==> src/rtl/wb_queue.sv <==
// wb_queue: write-back queue between the result-producing units and the
// register file's single write port.
//
// Completed results {addr, data} are buffered in a DEPTH-entry FIFO. The
// queue drains one entry per cycle into the register file whenever the
// write port is free. Operand reads can forward values that are still
// pending in the queue.
//
// Ports
//   iClk, iRst             clock; asynchronous active-high reset
//   iValid/oReady          producer handshake (oReady == !oFull)
//   iAddr, iData           incoming result (address 0 is accepted but dropped)
//   iHold                  register-file write port busy; suppresses drain
//   oWrite, oAddrC, oRegC  register-file write port (head entry, 0/0 when empty)
//   iLookA/B               operand read addresses
//   oHitA/B, oFwdA/B       newest pending value for iLookA/B (0 on miss)
//   oCount, oEmpty, oFull  occupancy
module wb_queue #(
  parameter int DEPTH  = 4,
  parameter int DATA_W = 32,
  parameter int ADDR_W = 5
) (
  input  logic                     iClk,
  input  logic                     iRst,
  input  logic                     iValid,
  output logic                     oReady,
  input  logic [ADDR_W-1:0]        iAddr,
  input  logic [DATA_W-1:0]        iData,
  input  logic                     iHold,
  output logic                     oWrite,
  output logic [ADDR_W-1:0]        oAddrC,
  output logic [DATA_W-1:0]        oRegC,
  input  logic [ADDR_W-1:0]        iLookA,
  input  logic [ADDR_W-1:0]        iLookB,
  output logic                     oHitA,
  output logic                     oHitB,
  output logic [DATA_W-1:0]        oFwdA,
  output logic [DATA_W-1:0]        oFwdB,
  output logic [$clog2(DEPTH):0]   oCount,
  output logic                     oEmpty,
  output logic                     oFull
);

  localparam int PW = $clog2(DEPTH);
  localparam int CW = PW + 1;

  logic [ADDR_W-1:0] addr_mem [DEPTH];
  logic [DATA_W-1:0] data_mem [DEPTH];
  logic [PW-1:0]     head;
  logic [PW-1:0]     tail;
  logic [CW-1:0]     count;
  logic              push_en;
  logic              drain_en;

  // Search the occupied entries oldest to newest so the newest match
  // overrides any older one. Register 0 never hits.
  function automatic logic [DATA_W:0] lookup(input logic [ADDR_W-1:0] look);
    logic [DATA_W:0] res;
    logic [PW-1:0]   idx;
    res = '0;
    for (int i = 0; i < DEPTH; i++) begin
      idx = head + PW'(i);
      if ((CW'(i) < count) && (look != '0) && (addr_mem[idx] == look))
        res = {1'b1, data_mem[idx]};
    end
    return res;
  endfunction

  assign oEmpty = (count == '0);
  assign oFull  = (count == CW'(DEPTH));
  assign oReady = !oFull;
  assign oCount = count;

  // A push to register 0 completes the handshake but is not stored.
  assign push_en  = iValid && oReady && (iAddr != '0);
  assign oWrite   = !oEmpty && !iHold;
  assign drain_en = oWrite;

  // Storage keeps stale data after a drain, so mask the port when empty.
  assign oAddrC = oEmpty ? '0 : addr_mem[head];
  assign oRegC  = oEmpty ? '0 : data_mem[head];

  assign {oHitA, oFwdA} = lookup(iLookA);
  assign {oHitB, oFwdB} = lookup(iLookB);

  // Queue state: enqueue at tail, dequeue at head.
  always_ff @(posedge iClk or posedge iRst) begin
    if (iRst) begin
      head  <= '0;
      tail  <= '0;
      count <= '0;
      for (int i = 0; i < DEPTH; i++) begin
        addr_mem[i] <= '0;
        data_mem[i] <= '0;
      end
    end else begin
      if (push_en) begin
        addr_mem[tail] <= iAddr;
        data_mem[tail] <= iData;
        tail           <= tail + PW'(1);
      end
      if (drain_en)
        head <= head + PW'(1);
      case ({push_en, drain_en})
        2'b10:   count <= count + CW'(1);
        2'b01:   count <= count - CW'(1);
        default: count <= count;
      endcase
    end
  end

endmodule

==> config.mk <==
export PLATFORM = asap7
export DESIGN_NAME = wb_queue
export DESIGN_NICKNAME = d
export VERILOG_FILES = /design/src/rtl/wb_queue.sv
export SDC_FILE = /design/constraint.sdc
export NUM_CORES = 1
export LEC_CHECK = 0
export BUFFER_PORTS_ARGS = -buffer_cell BUFx2_ASAP7_75t_R
export CAP_MARGIN = 20
export CORE_AREA = 1.5 1.5 20.3 20.5
export CORNER = BC
export CTS_CLUSTER_DIAMETER = 50
export DETAILED_ROUTE_END_ITERATION = 6
export DIE_AREA = 0 0 21.8 22
export GPL_ROUTABILITY_DRIVEN = 0
export GPL_TIMING_DRIVEN = 0
export PLACE_DENSITY = 0.82
export SLEW_MARGIN = 20
export SYNTH_ARGS = -nofsm -noshare
export SYNTH_HDL_FRONTEND = slang
export SYNTH_SLANG_ARGS = --single-unit
==> constraint.sdc <==
# times in ps, capacitances in fF
create_clock -name iClk -period 360 [get_ports iClk]
set_input_delay 36 -clock iClk [delete_from_list [all_inputs] [get_ports iClk]]
set_output_delay 36 -clock iClk [all_outputs]
set_load 5 [all_outputs]
==> metrics.cfg, run 1 <==
[timing]
fin_crit_ps = 412
rsz0062_at_grt = true
slew_viol_final = 0
fin_hold_ws_ps = 1.38
setup_tns_ps = -2944
max_slew.worst_pin.slew_ps = 106
post-route-period-util_pct = 114
clock.fmax_mhz = 2430
hold_viol = 0
setup_viol = 66
relSlewSlack_pct = 66.9
skew_ps = 4.45
fin_ws_ps = -51.6

[min_path]
hold_end = data_mem[106]$_DFFE_PP0P_
hold_path_depth = 3
hold_path.class = input port to flip-flop
min_from = iData[10]

[final_layout]
layout_commonest_cell = OA21x2
fin_util_pct = 73.3
diodes = 0
layout_common_cells = OA21x2, NAND2x1, BUFx2
layout-drive-gt1-share_pct = 51.6
fin_nets = 2236
syn2layout_area_growth_pct = 22.0

[global_routing]
grt_max_degree = 52
grt_pass1_wl_mm = 10.5
overflow = 0
grt_pass1_vias = 18000
grt_use_total_pct = 17.7

[cts]
clock_latency_ps = 66
htree_levels = 4
cts_inserted_buffers = 17
root_buffer = BUFx4
cts_num_sinks = 155
cts.clk_slew.worst_paths_ps = 13
cts_tree = built
cts_buffer_depth = 2

[floorplan]
core-area_sq_um = 349
dieArea_sq_um = 480
chipWidth_um = 21.8
ios = 161
rows = 69
start_util_pct = 60.1
die_h_um = 22

[worst_setup_path]
worstPathRequired_ps = 324
slowest_stage = OR5x2
r2r_setup_slack_ps = 47
cpMostUsedCell = BUFx6f
timing.rr.start = oCount[1]$_DFFE_PP0P_
start_kind = flip-flop
critPathMaxStageDelay_ps = 46
path_cells = BUFx6f, BUFx12f, BUFx6f, OA211x2, AO21x1, XOR2x2, OR5x2, BUFx6f, BUFx6f, OA21x2, AO22x1, OA21x2, BUFx6f
cp-end-kind = output pin
arrival_ps = 376
critPathKind = flip-flop to output pin
crit_fanout = 10
reg2regPathDepth = 9
rr_endpoint = data_mem[102]$_DFFE_PP0P_

[routing]
dr.pass1.iters = 4
post_drt_wl_per_cell_um = 3.15
drcViolationCount = 0
drt_wl_total_mm = 7.35
first_iter_violations = 556
via_count = 20400
ant_nets = 0
via_per_inst = 8.75

[synthesis]
syn_avg_cell_area_sq_um = 0.120
netlist_instances = 1745
ys_async_sr_fraction_pct = 100
synth_top_flop_cell = DFFASRHQNx1
synth_top_area_share_pct = 28.0
synth_area_leaders = DFFASRHQNx1, OA21x2, NAND2x1
yosysUniqueCellTypes = 40
synth_area_sq_um = 210
yosysSeqAreaShare_pct = 28.0
ys_seq_elements = 155
yosysTopAreaCell = DFFASRHQNx1
yosys_warnings = 1

[placement]
dp_hpwl_mm = 5.28
port_buffers = 151

[power]
power_leakage_nw = 172
ir_drop_mv = 11.0
powerDensity_nw_per_um2 = 35300

[run_status]
status = complete, but fails checks
violations = negative setup slack

[job]
maxCapViolCount = 0

state kept, by name, indices dropped and copies added, names as in the netlist:
name and flops:
addr_mem 20, data_mem 128, head 2, tail 2
oCount 3
metrics by stage:
step / cell area (sq um) / setup slack (ps) / cells / total power (W)
floorplan: 217 / 33.4 / 1899 / 0.00660
global placement: 232 / -72.6 / 2188 / 0.00762
detailed placement: 233 / -6.11 / 2191 / 0.00767
CTS: 250 / -45.4 / 2322 / 0.00868
global route: 256 / -54.6 / 2336 / 0.00917
finish: 256 / -51.6 / 2336 / 0.00903
synth_stat cells (2+ instances only):
library cell / instances
NOR2x1: 16
OA21x2: 286
AND4x1: 6
NAND2x1: 260
OA22x2: 55
OR5x1: 3
OR3x1: 26
AOI221x1: 3
AND2x2: 158
AND3x1: 13
NOR3x1: 2
AO221x1: 6
BUFx3: 11
INVx1: 88
XNOR2x2: 31
BUFx6f: 4
DFFASRHQNx1: 155
OR4x1: 4
AOI211x1: 2
BUFx2: 153
OA211x2: 92
OAI21x1: 12
OR2x2: 8
AO22x1: 4
BUFx4f: 2
XOR2x2: 14
AO21x1: 244
AO32x1: 58
AOI21x1: 17
AOI22x1: 2
power breakdown:
part           total [W]  internal (W)  switching (W)
clock           0.000661      0.000390       0.000271
combinational    0.00691       0.00337        0.00354
sequential       0.00146       0.00114       0.000315
repair_timing:
item | CTS | global route
pin swaps | 13 | 29
endpoints found under the setup margin | 97 | 85
hold buffers | 68 | 5
resized for setup | 179 | 165
setup buffers | 19 | 4
endpoints found under the hold margin | 166 | 18
cloned | 12 | 5
worst max path at each step:
stage	start	endpoint	slack, ps	depth (start not counted)
floorplan	iRst	addr_mem[0]$_DFFE_PP0P_	33	1
global placement	iRst	data_mem[71]$_DFFE_PP0P_	-73	2
detailed placement	head[1]$_DFFE_PP0P_	oFwdB[29]	-6	11
CTS	head[0]$_DFFE_PP0P_	oFwdB[26]	-45	13
global route	head[0]$_DFFE_PP0P_	oFwdB[13]	-55	13
finish	head[0]$_DFFE_PP0P_	oFwdB[26]	-52	13
critical path: cells and delay by family (launching register included):
kind	cells	cell delay [ps]
compound gates	5	91
flops	1	43
xor+xnor	1	21
buf+inv	6	101
simple gates	1	46
cell type report:
class / count / area [sq um]
multi-input combinational: 1331 / 135
buffer: 170 / 15.9
sequential: 155 / 58.8
inverter: 90 / 4.10
fill: 1788 / 93.2
clock buffer: 25 / 4.90
timing repair buffer: 265 / 25.7
clock inverter: 7 / 0.598
tap: 138 / 4.02
tie: 155 / 6.78
metal layers:
metal  share of wire [%]  wire [um]  GRT usage [%]  up-vias
M7                     0          0              0        -
M6                  0.53         39              0        0
M5                   5.0        371           5.53       39
M4                    20       1510           8.12      448
M3                    47       3480           35.9     2552
M2                    27       1960           36.8    10500
M1                     -          -              -     6859
cells by family (layout without fill, tap and decap cells):
| logic type | count (synthesis) | after routing | synth area share [%] |
|---|---|---|---|
| xor gates and xnor gates | 47 | 47 | 3.61 |
| other | 1 | 155 | 0.0208 |
| DFF | 155 | 155 | 28.0 |
| AOI/OAI and AO/OA | 781 | 781 | 39.1 |
| and+or+nand+nor | 501 | 503 | 21.2 |
| buffers and inverters | 260 | 557 | 8.07 |
(Power assumes the default switching activity.)
==> inputs of run 2 (changes only) <==
Settings changed: ABC_AREA set to 1, CORE_AREA 1.5 1.5 20.3 20.5 to 1.5 1.5 21.9 22.1, DIE_AREA 0 0 21.8 22 to 0 0 23.4 23.6, PLACE_DENSITY 0.82 to 0.81.
==> metrics.cfg, run 2 <==
[run_status]
status = complete, but fails checks
violations = negative setup slack

[timing]
fin_crit_ps = 405
clock.fmax_mhz = 2470
post-route-period-util_pct = 112
skew_ps = 4.40
hold_viol = 0
fin_ws_ps = -44.6
setup_viol = 68
slew_viol_final = 0
max_slew.worst_pin.slew_ps = 96.3
rsz0062_at_grt = true
relSlewSlack_pct = 69.9

[power]
seqPwrFrac_pct = 13.7
clkPwrFrac_pct = 6.2
powerDensity_nw_per_um2 = 34700
power_leakage_nw = 197
intPower_w = 0.00494
p_sw_w = 0.00547
ir_drop_mv = 13.1
switching_share_pct = 52.5
comb_power_share_pct = 80.2

[synthesis]
synth_compound_gate_area_share_pct = 27.2
synthAdderAreaFrac_pct = 0
ys_top_cells_by_count = NAND2x1, AO21x1, NOR2x1
ys_seq_elements = 155
synth_top_area_share_pct = 23.9
synth_xor_area_share_pct = 1.45
yosysSeqAreaShare_pct = 23.9
synth_area_leaders = DFFASRHQNx1, NAND2x1, AO21x1
netlist_instances = 2110
synth_comb_area_leader = simple AND/OR/NAND/NOR gates
synth-simple-area-share_pct = 39.1
yosysUniqueCellTypes = 34
ys_async_sr_fraction_pct = 100
synth_top_flop_cell = DFFASRHQNx1
yosys_warnings = 1
synth_area_sq_um = 246
synth_most_common_cell = NAND2x1
syn_avg_cell_area_sq_um = 0.117
yosysTopAreaCell = DFFASRHQNx1

[final_layout]
fin_nets = 2651
fin_util_pct = 72.8
instances_no_fill = 2763
layout-drive-gt1-share_pct = 34.4
diodes = 0
layout_common_cells = NAND2x1, AO21x1, BUFx2
syn2layout_area_growth_pct = 22.0
layout_commonest_cell = NAND2x1
largest_reg_flops = 128
largest_register = data_mem

[cts]
cts.clk_slew.worst_paths_ps = 13
cts_buffer_depth = 2
root_buffer = BUFx4
cts_inserted_buffers = 17
clock_latency_ps = 67
cts_num_sinks = 155
cts_tree = built
htree_levels = 4

[floorplan]
core-area_sq_um = 412
ios = 161
rows = 75
start_util_pct = 59.6
dieArea_sq_um = 552
die_h_um = 23.6
chipWidth_um = 23.4

[worst_setup_path]
critPathKind = flip-flop to output pin
worstPathRequired_ps = 324
cp-end-kind = output pin
start_kind = flip-flop
crit_fanout = 10
arrival_ps = 369

[routing]
via_count = 21900
ant_nets = 0
post_drt_wl_per_cell_um = 2.83
drcViolationCount = 0
first_iter_violations = 450
via_per_inst = 7.94
dr.pass1.iters = 4
drt_wl_total_mm = 7.81

[global_routing]
overflow = 0
grt_pass1_vias = 19600
grt_pass1_wl_mm = 11.4
grt_max_degree = 48
grt_use_total_pct = 16.6

[placement]
pre_cts_slack_ps = 2.86
dp_hpwl_mm = 5.53
dp.cells = 2569
port_buffers = 152

[job]
maxCapViolCount = 0

[min_path]
hold_path.class = input port to flip-flop

==> run 2: cell count changes after synthesis, sizes merged, moves of 104 or more <==
cell,previous run,this run
AOI21,17,121
NAND2,260,376
NAND3,1,131
NOR2,16,242
OA21,286,106
OAI21,12,119
==> run 2: final timing paths <==
path | start | end | slack (ps) | cells past startpoint
max in group asynchronous | iRst | data_mem[87]$_DFFE_PP0P_ | 240 | 7
worst max register to register | oCount[2]$_DFFE_PP0P_ | data_mem[4]$_DFFE_PP0P_ | 66 | 10
worst max-delay path | head[0]$_DFFE_PP0P_ | oHitA | -45 | 13
worst min register to register | data_mem[28]$_DFFE_PP0P_ | data_mem[28]$_DFFE_PP0P_ | 50 | 2
worst min-delay path | iData[10] | data_mem[74]$_DFFE_PP0P_ | 3 | 5
min in group asynchronous | iRst | data_mem[98]$_DFFE_PP0P_ | 10 | 5
==> run 2: critical path, cell delays in order, from the launching register on <==
cell,delay [ps]
DFFASRHQNx1,42
BUFx6f,20
BUFx12f,18
BUFx6f,19
NOR2x1,11
OAI21x1,12
NAND2x1,18
XOR2x2,29
NOR2x2,14
BUFx6f,21
BUFx12f,17
AND2x4,15
OR4x1,29
BUFx3,20
==> run 2: final cells by class <==
class / instances / area, sq um
Multi-Input combinational cell: 1660 / 171
Fill cell: 2062 / 112
Sequential cell: 155 / 58.8
Timing Repair Buffer: 318 / 28.5
Buffer: 168 / 20.0
Tie cell: 155 / 6.78
Inverter: 125 / 5.66
Clock buffer: 25 / 4.64
Tap cell: 150 / 4.37
Clock inverter: 7 / 0.612
==> run 2: per-layer routing <==
metal,track usage [%],vias to the layer above,routed length (um)
M1,-,7688,-
M7,0.0405,-,7
M3,34.0,2295,3850
M2,36.7,11700,2350
M4,6.10,253,1360
M6,0.0329,8,7
M5,3.87,12,241
==> run 2: metrics by stage <==
step / power, W / hold slack [ps] / area (sq um) / setup TNS (ps)
after floorplan: 0.00754 / 40.9 / 253 / 0
after global placement: 0.00864 / 49.1 / 268 / -8461
after detailed placement: 0.00871 / 47.7 / 269 / 0
after CTS: 0.0101 / 0.131 / 295 / -2265
after global routing: 0.0106 / 1.01 / 300 / -3544
final: 0.0104 / 3.17 / 300 / -2613
==> run 2: cells by family after synthesis <==
| family | count (synthesis) |
|---|---|
| other | 1 |
| and+or+nand+nor | 974 |
| AOI/OAI and AO/OA | 664 |
| DFF | 155 |
| buffers and inverters | 294 |
| xor gates and xnor gates | 22 |
==> run 2: timing repair <==
action,4_1_cts,5_1_grt
pin swaps,50,9
hold endpoints to repair,145,6
endpoints found under the setup margin,98,98
gates resized for setup,247,75
gates cloned,10,4
hold buffers,74,4
setup buffers,45,26
==> run 2: power by group through the flow <==
stage                     Sequential [W]  Combinational [W]  Clock (W)
after global routing             0.00144            0.00854   0.000663
after detailed placement         0.00142            0.00729          0
after global placement           0.00143            0.00721          0
after floorplan                  0.00139            0.00616          0
after CTS                        0.00141            0.00802   0.000638
final                            0.00142            0.00835   0.000642
